`config.mk`:
```
export PLATFORM = ihp-sg13g2
export DESIGN_NAME = cfm_uart
export DESIGN_NICKNAME = d
export VERILOG_FILES = /design/src/rtl/cfm_uart.sv
export SDC_FILE = /design/constraint.sdc
export NUM_CORES = 1
export LEC_CHECK = 0
export BUFFER_PORTS_ARGS = -buffer_cell sg13g2_buf_2
export CAP_MARGIN = 10
export CORE_ASPECT_RATIO = 1.1
export CORE_MARGIN = 22
export CORE_UTILIZATION = 50
export CTS_BUF_LIST = sg13g2_buf_4 sg13g2_buf_8 sg13g2_buf_16
export DETAILED_ROUTE_END_ITERATION = 16
export PLACE_DENSITY = 0.77
export SKIP_LAST_GASP = 1
export SYNTH_ARGS = -nofsm -noshare
export SYNTH_HDL_FRONTEND = slang
export SYNTH_SLANG_ARGS = --single-unit
```
`constraint.sdc`:
```
create_clock -name clk_core -period 1.4 [get_ports clk_core]
set_input_delay 0.07 -clock clk_core [delete_from_list [all_inputs] [get_ports clk_core]]
set_output_delay 0.07 -clock clk_core [all_outputs]
set_load 0.05 [all_outputs]
```
`src/rtl/cfm_uart.sv`:
```
// Byte-oriented 8N1 UART for the CFM core: a TX shift engine with a valid/ready handshake,
// and an RX engine with a mid-bit sampler, a one-entry holding register and sticky error flags.
module cfm_uart #(
  parameter int CLKS_PER_BIT   = 345,
  parameter int IDLE_STOP_BITS = 1
) (
  input  logic       clk_core,
  input  logic       resetn,
  input  logic [7:0] tx_data,
  input  logic       tx_valid,
  output logic       tx_ready,
  output logic [7:0] rx_data,
  output logic       rx_valid,
  input  logic       rx_ack,
  output logic       rx_overrun,
  output logic       rx_frame_err,
  input  logic       err_clr,
  output logic       TX,
  input  logic       RX
);

  localparam int             CW        = $clog2(CLKS_PER_BIT + 1);
  localparam logic [CW-1:0]  BIT_LAST  = CW'(CLKS_PER_BIT - 1);
  localparam logic [CW-1:0]  HALF_BIT  = CW'(CLKS_PER_BIT / 2);
  localparam logic [CW-1:0]  CNT_ZERO  = CW'(0);
  localparam logic [CW-1:0]  CNT_ONE   = CW'(1);
  localparam logic [1:0]     STOP_LAST = 2'(IDLE_STOP_BITS);

  typedef enum logic [1:0] {
    TX_IDLE  = 2'd0,
    TX_START = 2'd1,
    TX_DATA  = 2'd2,
    TX_STOP  = 2'd3
  } tx_state_e;

  typedef enum logic [1:0] {
    RX_IDLE  = 2'd0,
    RX_START = 2'd1,
    RX_DATA  = 2'd2,
    RX_STOP  = 2'd3
  } rx_state_e;

  tx_state_e     tx_state_q, tx_state_d;
  logic [CW-1:0] tx_cnt_q, tx_cnt_d;
  logic [2:0]    tx_bit_q, tx_bit_d;
  logic [1:0]    tx_stop_q, tx_stop_d;
  logic [7:0]    tx_shift_q, tx_shift_d;
  logic          tx_line_q, tx_line_d;

  rx_state_e     rx_state_q, rx_state_d;
  logic [CW-1:0] rx_cnt_q, rx_cnt_d;
  logic [2:0]    rx_bit_q, rx_bit_d;
  logic [7:0]    rx_shift_q, rx_shift_d;
  logic          rx_meta_q, rx_sync_q, rx_prev_q;
  logic [7:0]    rx_data_q, rx_data_d;
  logic          rx_valid_q, rx_valid_d;
  logic          rx_ovr_q, rx_ovr_d;
  logic          rx_ferr_q, rx_ferr_d;
  logic          rx_done_s, rx_ferr_set_s, rx_ovr_set_s;

  assign TX           = tx_line_q;
  assign tx_ready     = (tx_state_q == TX_IDLE);
  assign rx_data      = rx_data_q;
  assign rx_valid     = rx_valid_q;
  assign rx_overrun   = rx_ovr_q;
  assign rx_frame_err = rx_ferr_q;

  // TX next-state: line value is registered so it changes exactly on bit boundaries
  always_comb begin
    tx_state_d = tx_state_q;
    tx_cnt_d   = tx_cnt_q;
    tx_bit_d   = tx_bit_q;
    tx_stop_d  = tx_stop_q;
    tx_shift_d = tx_shift_q;
    tx_line_d  = tx_line_q;
    case (tx_state_q)
      TX_IDLE: begin
        tx_cnt_d  = CNT_ZERO;
        tx_bit_d  = 3'd0;
        tx_stop_d = 2'd0;
        tx_line_d = 1'b1;
        if (tx_valid) begin
          tx_shift_d = tx_data;
          tx_line_d  = 1'b0;
          tx_state_d = TX_START;
        end else begin
          tx_state_d = TX_IDLE;
        end
      end
      TX_START: begin
        if (tx_cnt_q == BIT_LAST) begin
          tx_cnt_d   = CNT_ZERO;
          tx_line_d  = tx_shift_q[0];
          tx_state_d = TX_DATA;
        end else begin
          tx_cnt_d = tx_cnt_q + CNT_ONE;
        end
      end
      TX_DATA: begin
        if (tx_cnt_q == BIT_LAST) begin
          tx_cnt_d = CNT_ZERO;
          if (tx_bit_q == 3'd7) begin
            tx_line_d  = 1'b1;
            tx_state_d = TX_STOP;
          end else begin
            tx_bit_d   = tx_bit_q + 3'd1;
            tx_shift_d = {1'b0, tx_shift_q[7:1]};
            tx_line_d  = tx_shift_q[1];
          end
        end else begin
          tx_cnt_d = tx_cnt_q + CNT_ONE;
        end
      end
      TX_STOP: begin
        if (tx_cnt_q == BIT_LAST) begin
          tx_cnt_d = CNT_ZERO;
          if (tx_stop_q == STOP_LAST) begin
            tx_state_d = TX_IDLE;
          end else begin
            tx_stop_d = tx_stop_q + 2'd1;
          end
        end else begin
          tx_cnt_d = tx_cnt_q + CNT_ONE;
        end
      end
      default: begin
        tx_state_d = TX_IDLE;
        tx_line_d  = 1'b1;
      end
    endcase
  end

  // TX state registers
  always_ff @(posedge clk_core or negedge resetn) begin
    if (!resetn) begin
      tx_state_q <= TX_IDLE;
      tx_cnt_q   <= CNT_ZERO;
      tx_bit_q   <= 3'd0;
      tx_stop_q  <= 2'd0;
      tx_shift_q <= 8'h00;
      tx_line_q  <= 1'b1;
    end else begin
      tx_state_q <= tx_state_d;
      tx_cnt_q   <= tx_cnt_d;
      tx_bit_q   <= tx_bit_d;
      tx_stop_q  <= tx_stop_d;
      tx_shift_q <= tx_shift_d;
      tx_line_q  <= tx_line_d;
    end
  end

  // RX synchronizer; rx_prev_q gives the falling-edge reference for start detection
  always_ff @(posedge clk_core or negedge resetn) begin
    if (!resetn) begin
      rx_meta_q <= 1'b1;
      rx_sync_q <= 1'b1;
      rx_prev_q <= 1'b1;
    end else begin
      rx_meta_q <= RX;
      rx_sync_q <= rx_meta_q;
      rx_prev_q <= rx_sync_q;
    end
  end

  // RX next-state: counter runs down to the mid-bit sample point
  always_comb begin
    rx_state_d    = rx_state_q;
    rx_cnt_d      = rx_cnt_q;
    rx_bit_d      = rx_bit_q;
    rx_shift_d    = rx_shift_q;
    rx_done_s     = 1'b0;
    rx_ferr_set_s = 1'b0;
    case (rx_state_q)
      RX_IDLE: begin
        if (rx_prev_q && !rx_sync_q) begin
          rx_cnt_d   = HALF_BIT;
          rx_state_d = RX_START;
        end else begin
          rx_state_d = RX_IDLE;
        end
      end
      RX_START: begin
        if (rx_cnt_q == CNT_ZERO) begin
          if (rx_sync_q) begin
            rx_state_d = RX_IDLE;
          end else begin
            rx_cnt_d   = BIT_LAST;
            rx_bit_d   = 3'd0;
            rx_state_d = RX_DATA;
          end
        end else begin
          rx_cnt_d = rx_cnt_q - CNT_ONE;
        end
      end
      RX_DATA: begin
        if (rx_cnt_q == CNT_ZERO) begin
          rx_shift_d = {rx_sync_q, rx_shift_q[7:1]};
          rx_cnt_d   = BIT_LAST;
          if (rx_bit_q == 3'd7) begin
            rx_state_d = RX_STOP;
          end else begin
            rx_bit_d = rx_bit_q + 3'd1;
          end
        end else begin
          rx_cnt_d = rx_cnt_q - CNT_ONE;
        end
      end
      RX_STOP: begin
        if (rx_cnt_q == CNT_ZERO) begin
          rx_state_d = RX_IDLE;
          if (rx_sync_q) begin
            rx_done_s = 1'b1;
          end else begin
            rx_ferr_set_s = 1'b1;
          end
        end else begin
          rx_cnt_d = rx_cnt_q - CNT_ONE;
        end
      end
      default: begin
        rx_state_d = RX_IDLE;
      end
    endcase
  end

  // Holding register and sticky flags; a set event beats err_clr in the same cycle
  always_comb begin
    rx_data_d    = rx_data_q;
    rx_valid_d   = rx_valid_q;
    rx_ovr_set_s = 1'b0;
    if (rx_done_s) begin
      if (!rx_valid_q || rx_ack) begin
        rx_data_d  = rx_shift_q;
        rx_valid_d = 1'b1;
      end else begin
        rx_ovr_set_s = 1'b1;
      end
    end else if (rx_ack && rx_valid_q) begin
      rx_valid_d = 1'b0;
    end else begin
      rx_valid_d = rx_valid_q;
    end
    if (rx_ovr_set_s) begin
      rx_ovr_d = 1'b1;
    end else if (err_clr) begin
      rx_ovr_d = 1'b0;
    end else begin
      rx_ovr_d = rx_ovr_q;
    end
    if (rx_ferr_set_s) begin
      rx_ferr_d = 1'b1;
    end else if (err_clr) begin
      rx_ferr_d = 1'b0;
    end else begin
      rx_ferr_d = rx_ferr_q;
    end
  end

  // RX state and output registers
  always_ff @(posedge clk_core or negedge resetn) begin
    if (!resetn) begin
      rx_state_q <= RX_IDLE;
      rx_cnt_q   <= CNT_ZERO;
      rx_bit_q   <= 3'd0;
      rx_shift_q <= 8'h00;
      rx_data_q  <= 8'h00;
      rx_valid_q <= 1'b0;
      rx_ovr_q   <= 1'b0;
      rx_ferr_q  <= 1'b0;
    end else begin
      rx_state_q <= rx_state_d;
      rx_cnt_q   <= rx_cnt_d;
      rx_bit_q   <= rx_bit_d;
      rx_shift_q <= rx_shift_d;
      rx_data_q  <= rx_data_d;
      rx_valid_q <= rx_valid_d;
      rx_ovr_q   <= rx_ovr_d;
      rx_ferr_q  <= rx_ferr_d;
    end
  end

endmodule

```
==> impl_metrics.tcl, run 1 <==
set metrics [dict create \
    grt_usage 0.05543 \
    dr.first_iter.drc_count 114 \
    io_pins 27 \
    synth_top_flop_cell "sg13g2_dfrbpq_1" \
    synth_top_cells_by_count "sg13g2_dfrbpq_1, sg13g2_nor2_1, sg13g2_o21ai_1" \
    grt_antenna_before_repair 0 \
    critPathMaxStageDelay_ps 230 \
    final-setup-viol-count 0 \
    gp_routability_congestion 0.4966 \
    worst_hold_start "RX" \
    die_h_um 151.4 \
    worstSkewPairLatency_ps 450 \
    rsz0062_at_grt "no" \
    filler_cell_count 487 \
    metal3WireLength_mm 3.459 \
    synth.yosys.seq_area_share 0.5701 \
    ys_ff_latch 61 \
    detail_route.first_pass.iterations 4 \
    crit_chain "inv_1 -> nand2_1 -> inv_2 -> buf_2" \
    outcome "finished, violations left" \
    detailroute.via_count 2221 \
    synth-compound-area-share 0.1259 \
    wl_mm 8.152 \
    fp.dieW_um 141.6 \
    n_antenna_cell 0 \
    tns_ps 0 \
    routedWlPerCell_um 22.58 \
    net_count_final 374 \
    path_class "register to primary output" \
    cp_data_required_time_ps 1330 \
    vias_per_cell 6.152 \
    synth.mux.area_fraction 0.05192 \
    ys_types 33 \
    h-tree-depth 4 \
    critical_path.startpoint_type "register" \
    tightestPinTransition_ps 325.0 \
    syn-mean-instance-area_um2 18.20 \
    tritoncts_num_sinks 61 \
    timing_hold_violations_final 0 \
    cts_tree "done" \
    vdd_drop_max_v 0.007690 \
    rows 28 \
    violated_checks "max-fanout violations" \
    route.antenna.remaining_nets 0 \
    crit_start "tx_state_q[1]$_DFFE_PN0P_" \
    place.port_buffers 26 \
    r2r-start "rx_cnt_q[0]$_DFFE_PN0P_" \
    post-layout-total-power_mw 5.306 \
    powerDensity_nw_per_um2 811.9 \
    postCtsSetupRepairBufs 0 \
    vias_in_the_first_global_route 2234 \
    routedLengthmetal2_mm 4.461 \
    endpoint_kind_of_the_worst_setup_timing_path "primary output" \
    synth_comb_area_leader "simple AND/OR/NAND/NOR gates" \
    wl_metal4_um 231 \
    skew_ps 3.947 \
    period_share 0.9297 \
    synth_top_area_share 0.5701 \
    maxSlewViolCount 0 \
    timing.critical_path.arrival_ps 1230 \
    area_share_of_and_or_nand_nor_cells_after_synthesis 0.1814 \
    clk_pin_slew_ps 30 \
    ys.warnings.count 1 \
    grt_start_max_net_pins 17 \
    tapCellCount 0 \
    layout-drive-gt1-share 0.1496 \
    core-area_um2 10310 \
    area_of_the_die_um2 21440 \
    synth.net_count 302 \
    crit_slowest_cell "sg13g2_dfrbpq_1" \
    dp.final_hpwl_mm 5.724 \
    cp_max_fo 8 \
    min_path_type "input port to register" \
    syn_area_um2 5242 \
    cell_at_the_root_of_the_clock_tree "sg13g2_buf_4" \
    drc_errors 0 \
    grt_pass1_wl_mm 13.37 \
    synth_cells 288 \
    maxClockFrequency_ghz 0.7683 \
    drv_fanout 1 \
    synth_xor_area_frac 0.02492 \
    globalRouteOverflowTotal 0 \
    p_leak_nw 289.8 \
    reported_max_cap_violation_count 0 \
    post-synth-top-count-cell "sg13g2_dfrbpq_1" \
    area_delta_synth_final_pct 24.68 \
    synth_top_cells_by_area "sg13g2_dfrbpq_1, sg13g2_mux2_1, sg13g2_o21ai_1" \
    floorplan.initialDensity 0.5083 \
    slew_headroom 0.8704 \
    synth_top_cell_by_area "sg13g2_dfrbpq_1" \
    period_needed_ps 1302 \
    tritoncts.num_buffers 17 \
    clk_path_buf_depth 2 \
]
-- logic make-up after synthesis --
family | count (synthesis)
simple gates | 105
compound gates | 63
flops | 61
buf+inv | 35
mux | 15
xor+xnor | 9
-- final timing paths --
check	to	slack [ps]	depth (start not counted)
min in group asynchronous	tx_shift_q[7]$_DFFE_PN0P_	200	2
max in group asynchronous	rx_cnt_q[5]$_DFFE_PN0P_	740	4
hold / removal	rx_meta_q$_DFF_PN1_	90	3
setup reg to reg	rx_data[2]$_DFFE_PN0P_	110	6
setup / recovery	tx_ready	100	4
hold reg to reg	rx_sync_q$_DFF_PN1_	190	0
-- layout make-up --
type                    instances  area, µm²  area share
inverters                      23      127.0     0.01943
repair buffers                 65      649.6     0.09939
clock buffers                  17      740.3      0.1133
flip-flops and latches         61       2988      0.4572
multi-input cells             192       2014      0.3082
clock inverters                 3      16.33    0.002499
-- critical path, delay by kind of cell (launching register included) --
kind | cells | cell delay [ps]
buf+inv | 3 | 450
flops | 1 | 230
simple gates | 1 | 110
-- per-layer routing --
metal / part of all wire / vias up / global-route usage
Metal4: 0.028 / 0 / 0.001917
Metal1: - / 1200 / -
Metal3: 0.42 / 48 / 0.08397
Metal2: 0.55 / 973 / 0.1423
Metal5: 0 / - / 0
-- registers in the layout (all words and copies together) (netlist names) --
register	cells
rx_cnt_q	9
tx_cnt_q	9
rx_data	8
rx_shift_q	8
tx_shift_q	8
rx_bit_q	3
tx_bit_q	3
rx_state_q	2
tx_state_q	2
tx_stop_q	2
TX	1
rx_frame_err	1
rx_meta_q	1
rx_overrun	1
rx_prev_q	1
rx_sync_q	1
rx_valid	1
-- where the power goes --
group,internal [mW],switching (mW)
clock network,1.75,0.615
registers,2.47,0.101
logic,0.178,0.197
-- cells in the final DEF, fill, tap and decap left out, drive strengths merged, types with 8 or more instances in the layout --
cell	Yosys	routed
inv	23	26
nand2b	13	13
dlygate4sd3	0	13
a21oi	13	13
mux2	15	15
a22oi	9	9
nand3	13	13
nor2	28	28
a221oi	9	9
o21ai	27	27
nor3	8	8
buf	12	69
dfrbpq	61	61
nand2	18	18
-- what timing repair did --
item,CTS,global route
hold endpoints to repair,23,0
resized for setup,0,1
endpoints found under the setup margin,0,1
hold buffers,13,0
-- through the flow --
stage / cell area [µm²] / hold WS, ps / cells / utilization / setup slack, ps
final: 6535 / 87.19 / 361 / 0.6337 / 98.39
after detailed placement: 5565 / 179.4 / 328 / 0.5396 / 114.4
after CTS: 6534 / 77.32 / 361 / 0.6335 / 37.53
after global routing: 6535 / 83.42 / 361 / 0.6337 / 6.647
after global placement: 5565 / 180.2 / 328 / 0.5396 / 170.0
after floorplan: 5242 / 120.8 / 288 / - / 168.9
Note: power is estimated with default switching activity, not from simulation.
==> inputs of run 2 (changes only) <==
CELL_PAD_IN_SITES_DETAIL_PLACEMENT = 1   (was not set)
CELL_PAD_IN_SITES_GLOBAL_PLACEMENT = 2   (was not set)
CORE_UTILIZATION = 41   (was 50)
PLACE_DENSITY = 0.88   (was 0.77)
==> run 2 against run 1 <==
Compared with the run above:
- the run still ends with max-fanout violations unresolved
- flip-flop and latch count did not move
- sequential power barely moved
- combinational power rose by 2%
- die area rose by 15%
- fmax rose by 1.1%
- via count rose by 3.1%
- clock skew rose by 2.0 ps
- worst hold slack improved by 0.60 ps
- count of clock-buffer cells in the layout did not move
- setup slack improved by 14 ps
- largest power group unchanged
==> impl_metrics.tcl, run 2 (same netlist as run 1, synthesis figures left out) <==
set metrics [dict create \
    outcome "finished, violations left" \
    violated_checks "max-fanout violations" \
    worst_hold_start "RX" \
    slew_headroom 0.8704 \
    drv_fanout 1 \
    rows 31 \
    timing_hold_violations_final 0 \
    path_class "register to primary output" \
    grt_start_max_net_pins 17 \
    dp.final_hpwl_mm 6.763 \
    largest_registers "rx_cnt_q: 9 flops, tx_cnt_q: 9 flops" \
    tapCellCount 0 \
    swShare 0.1768 \
    final-setup-viol-count 0 \
    intPower_mw 4.393 \
    wl_mm 9.584 \
    drc_errors 0 \
    power.clock.fraction 0.447 \
    mostFrequentLayoutCells "sg13g2_dfrbpq_1, sg13g2_buf_2, sg13g2_nor2_1" \
    wl_metal4_um 232 \
    multi_input_area_um2 2019 \
    grt_pass1_wl_mm 15.75 \
    routedWlPerCell_um 26.55 \
    final_util 0.5197 \
    period_needed_ps 1288 \
    vias_in_the_first_global_route 2472 \
    vdd_drop_max_v 0.006917 \
    place_worst_setup_slack_ps 72.02 \
    net_count_final 374 \
    place.port_buffers 26 \
    cts_tree "done" \
    crit_start "tx_state_q[1]$_DFFE_PN0P_" \
    r2r_cells 6 \
    metal3WireLength_mm 3.932 \
    clk_path_buf_depth 2 \
    tightestPinTransition_ps 325.0 \
    grt_usage 0.05686 \
    detailroute.via_count 2289 \
    timing.critical_path.arrival_ps 1220 \
    net-switching-power_mw 0.9435 \
    fp.dieW_um 151.8 \
    h-tree-depth 4 \
    routedLengthmetal2_mm 5.419 \
    critical_path.startpoint_type "register" \
    cp_data_required_time_ps 1330 \
    power.share.combinational 0.072 \
    endpoint_kind_of_the_worst_setup_timing_path "primary output" \
    powerDensity_nw_per_um2 815.0 \
    dr.first_iter.drc_count 98 \
    reported_max_cap_violation_count 0 \
    tns_ps 0 \
    layout-drive-gt1-share 0.1579 \
    cell_at_the_root_of_the_clock_tree "sg13g2_buf_4" \
    proportion_of_power_drawn_by_flip_flops_and_latches 0.481 \
    n_antenna_cell 0 \
    p_leak_nw 395.4 \
    maxClockFrequency_ghz 0.7767 \
    maxSlewViolCount 0 \
    grt_antenna_before_repair 0 \
    register_to_register_setup_slack_ps 130 \
    min_path_type "input port to register" \
    io_pins 27 \
    floorplan.initialDensity 0.4160 \
    gp_routability_congestion 0.4908 \
    core-area_um2 12600 \
    clk_pin_slew_ps 30 \
    final-seq-area_um2 2988 \
    area_delta_synth_final_pct 24.92 \
    timing.hold.worst_path_depth 3 \
    period_share 0.9197 \
    timing.final.ws_setup_ps 112.5 \
    detail_route.first_pass.iterations 4 \
    r2r-start "rx_cnt_q[3]$_DFFE_PN0P_" \
    layout_commonest_cell "sg13g2_dfrbpq_1" \
    worstSkewPairLatency_ps 450 \
    vias_per_cell 6.341 \
    tritoncts.num_buffers 17 \
    cp_max_fo 8 \
    area_of_the_die_um2 24680 \
    globalRouteOverflowTotal 0 \
    tritoncts_num_sinks 61 \
    filler_cell_count 805 \
    die_h_um 162.6 \
    route.antenna.remaining_nets 0 \
    skew_ps 5.926 \
]
==> run 2: metrics by stage <==
stage	power [mW]	cells	hold WS [ps]	instance area [µm²]
4_1_cts	5.374	360	77.50	6530
3_3_place_gp	2.925	327	179.2	5561
6_report	5.337	361	87.79	6548
3_5_place_dp	2.946	327	182.3	5561
5_1_grt	5.527	361	72.92	6548
2_1_floorplan	2.819	288	120.8	5242
==> run 2: area by class of cell <==
type | instances | area share
sequential | 61 | 0.4564
clock inverter | 3 | 0.002494
timing repair buffer | 65 | 0.1006
multi-input combinational | 192 | 0.3084
inverter | 23 | 0.01912
clock buffer | 17 | 0.1131
==> run 2: worst paths after layout <==
| kind | to |
|---|---|
| max in group asynchronous | rx_data[7]$_DFFE_PN0P_ |
| min reg2reg | rx_sync_q$_DFF_PN1_ |
| min in group asynchronous | tx_stop_q[1]$_DFFE_PN0P_ |
| max | tx_ready |
| min | rx_meta_q$_DFF_PN1_ |
| max reg2reg | rx_data[3]$_DFFE_PN0P_ |
==> run 2: power groups by stage <==
| stage | Combinational [mW] | Clock [mW] | Sequential, mW |
|---|---|---|---|
| 6_report | 0.382 | 2.38 | 2.57 |
| 5_1_grt | 0.431 | 2.51 | 2.58 |
| 4_1_cts | 0.382 | 2.42 | 2.57 |
| 3_5_place_dp | 0.352 | 0 | 2.59 |
| 3_3_place_gp | 0.340 | 0 | 2.58 |
| 2_1_floorplan | 0.257 | 0 | 2.56 |
==> run 2: worst max-delay path, stage by stage (launching register included) <==
cell and delay (ps):
sg13g2_dfrbpq_1 230, sg13g2_inv_1 70, sg13g2_nand2_1 80, sg13g2_inv_1 180, sg13g2_buf_2 210
==> run 2: metal layers <==
metal	global-route usage	vias up	share of wire
Metal2	0.1528	1052	0.57
Metal3	0.08240	37	0.41
Metal1	-	1200	-
Metal4	0.002082	0	0.024
Metal5	0	-	0
==> run 2: what timing repair did <==
action | CTS | global route
hold buffers | 13 | 0
hold endpoints to repair | 18 | 0
setup buffers | 0 | 1
setup endpoints to repair | 0 | 11
gates resized for setup | 0 | 3
==> inputs of run 3 (changes only) <==
CORE_UTILIZATION = 40   (was 41)
PLACE_DENSITY = 0.86   (was 0.88)
==> run 3 against run 2 <==
Compared with the run above:
- the run still ends with max-fanout violations unresolved
- setup slack got worse by 76 ps
- first-iteration DRC count grew 30%
- clock skew increased by 8.4 ps
- critical path depth up 1
- wire length increased by 4.6%
- global-route usage hardly changed
- critical endpoint is now rx_overrun$_DFFE_PN0P_
- largest cell class unchanged
- highest routed layer is now Metal5
==> impl_metrics.tcl, run 3 (same netlist as run 1, synthesis figures left out) <==
set metrics [dict create \
    outcome "finished, violations left" \
    violated_checks "max-fanout violations" \
    filler_cell_count 810 \
    maxSlewViolCount 0 \
    gr-usage-metal4 0 \
    power.clock.fraction 0.446 \
    die_h_um 164.1 \
    critical_path.startpoint_type "register" \
    cell_at_the_root_of_the_clock_tree "sg13g2_buf_4" \
    dp.final_hpwl_mm 6.830 \
    fp.dieW_um 153.1 \
    n_antenna_cell 0 \
    intPower_mw 4.402 \
    place.port_buffers 26 \
    h-tree-depth 4 \
    metal3_usage 0.08080 \
    period_needed_ps 1363 \
    skew_ps 14.32 \
    globalRoute.busiestLayer "Metal2" \
    detail_route.first_pass.iterations 4 \
    gp_routability_congestion 0.4924 \
    timing_hold_violations_final 0 \
    final-setup-viol-count 0 \
    maxClockFrequency_ghz 0.7335 \
    vias_in_the_first_global_route 2475 \
    io_pins 27 \
    timing.critical_path.arrival_ps 1710 \
    layout-drive-gt1-share 0.1622 \
    tapCellCount 0 \
    detailroute.via_count 2358 \
    wl_metal4_um 137 \
    largest_registers "rx_cnt_q: 9 flops, tx_cnt_q: 9 flops" \
    tritoncts_num_sinks 61 \
    gr-usage-metal2 0.1555 \
    rows 31 \
    clk_pin_slew_ps 30 \
    net_count_final 389 \
    post-layout-total-power_mw 5.350 \
    routedLengthmetal2_mm 5.880 \
    grt_pass1_wl_mm 15.78 \
    tightestPinTransition_ps 334.6 \
    area_of_the_die_um2 25130 \
    tritoncts.num_buffers 17 \
    timing.hold.worst_endpoint "rx_meta_q$_DFF_PN1_" \
    cts_tree "done" \
    wl_mm 10.02 \
    route.antenna.remaining_nets 0 \
    layout_commonest_cell "sg13g2_dfrbpq_1" \
    period_share 0.9738 \
    rsz0062_at_grt "yes" \
    vdd_drop_max_v 0.01093 \
    p_leak_nw 396.4 \
    vias_per_cell 6.271 \
    core-area_um2 12770 \
    worstSkewPairLatency_ps 460 \
    routedWlPerCell_um 26.65 \
    clk_path_buf_depth 2 \
    proportion_of_power_drawn_by_flip_flops_and_latches 0.481 \
    swShare 0.1771 \
    area_delta_synth_final_pct 28.00 \
    floorplan.initialDensity 0.4105 \
    metal3WireLength_mm 3.996 \
    timing.final.ws_setup_ps 36.65 \
    register_to_register_setup_slack_ps 40 \
    globalRouteOverflowTotal 0 \
    min_path_type "input port to register" \
    reported_max_cap_violation_count 0 \
    endpoint_kind_of_the_worst_setup_timing_path "register" \
    powerDensity_nw_per_um2 797.4 \
    r2r_cells 5 \
    r2r_end "rx_overrun$_DFFE_PN0P_" \
    cp_data_required_time_ps 1750 \
    drv_fanout 1 \
    power.share.combinational 0.073 \
    r2r-start "rx_cnt_q[1]$_DFFE_PN0P_" \
    timing.hold.worst_path_depth 3 \
    cp_max_fo 5 \
    place_worst_setup_slack_ps 95.82 \
    grt_antenna_before_repair 0 \
    dr.first_iter.drc_count 127 \
    path_class "register to register" \
    drc_errors 0 \
    worst_hold_start "RX" \
    net-switching-power_mw 0.9475 \
    slew_headroom 0.8666 \
    mostFrequentLayoutCells "sg13g2_dfrbpq_1, sg13g2_buf_2, sg13g2_nor2_1" \
    grt_usage 0.05650 \
    grt_start_max_net_pins 17 \
]
-- run 3: cell count changes in the layout (fill, tap and decap cells not counted), moves of 2 or more --
| cell | delta |
|---|---|
| sg13g2_inv_1 | -2 |
| sg13g2_buf_1 | +7 |
| sg13g2_dlygate4sd3_1 | +5 |
| sg13g2_inv_2 | +2 |
| sg13g2_buf_2 | +3 |
-- run 3: routing by layer --
metal   up-vias  share of wire
Metal5        -        0.00080
Metal4        5          0.014
Metal3       34           0.40
Metal2     1090           0.59
Metal1     1229              -
-- run 3: worst max-delay path, stage by stage (launching register included) --
cell and delay (ps):
sg13g2_dfrbpq_1 220, sg13g2_nor4_2 180, sg13g2_and3_1 180, sg13g2_nand3b_1 150, sg13g2_o21ai_1 120, sg13g2_dlygate4sd3_1 390
-- run 3: power groups by stage --
stage / Combinational, mW / Clock, mW / Sequential, mW
final: 0.391 / 2.39 / 2.57
after global routing: 0.432 / 2.51 / 2.59
after CTS: 0.384 / 2.42 / 2.57
after detailed placement: 0.359 / 0 / 2.59
after global placement: 0.343 / 0 / 2.58
after floorplan: 0.257 / 0 / 2.56
-- run 3: how the worst max path moves through the flow --
| stage | from | to | cells after the start | slack (ps) |
|---|---|---|---|---|
| final | rx_cnt_q[1]$_DFFE_PN0P_ | rx_overrun$_DFFE_PN0P_ | 5 | 40 |
| after global routing | rx_cnt_q[3]$_DFFE_PN0P_ | rx_overrun$_DFFE_PN0P_ | 5 | -60 |
| after CTS | tx_state_q[1]$_DFFE_PN0P_ | tx_ready | 5 | 4 |
| after detailed placement | rx_cnt_q[0]$_DFFE_PN0P_ | rx_data[4]$_DFFE_PN0P_ | 6 | 100 |
| after global placement | rx_cnt_q[0]$_DFFE_PN0P_ | rx_data[5]$_DFFE_PN0P_ | 6 | 150 |
| after floorplan | tx_state_q[0]$_DFFE_PN0P_ | tx_shift_q[0]$_DFFE_PN0P_ | 7 | 170 |
-- run 3: final cells by class --
class / instances / area (µm²) / area share
Multi-Input combinational cell: 192 / 2018 / 0.3007
Clock buffer: 17 / 740.3 / 0.1103
Sequential cell: 61 / 2988 / 0.4454
Timing Repair Buffer: 80 / 818.3 / 0.1220
Clock inverter: 3 / 16.33 / 0.002434
Inverter: 23 / 128.8 / 0.01920
-- run 3: metrics by stage --
step | hold slack [ps] | std cells | TNS [ps] | utilization | area [µm²]
2_1_floorplan | 120.8 | 288 | 0 | - | 5242
3_3_place_gp | 180.7 | 330 | 0 | 0.4370 | 5579
5_1_grt | 74.52 | 376 | -68.43 | 0.5255 | 6710
4_1_cts | 69.14 | 368 | 0 | 0.5194 | 6632
6_report | 80.52 | 376 | 0 | 0.5255 | 6710
3_5_place_dp | 179.6 | 330 | 0 | 0.4370 | 5579
-- run 3: what timing repair did --
action                                 CTS  global route
setup endpoints to repair                1            19
gates resized for setup                  1             4
endpoints found under the hold margin   17             0
setup buffers                            0             8
hold buffers                            18             0
pin swaps                                0             3
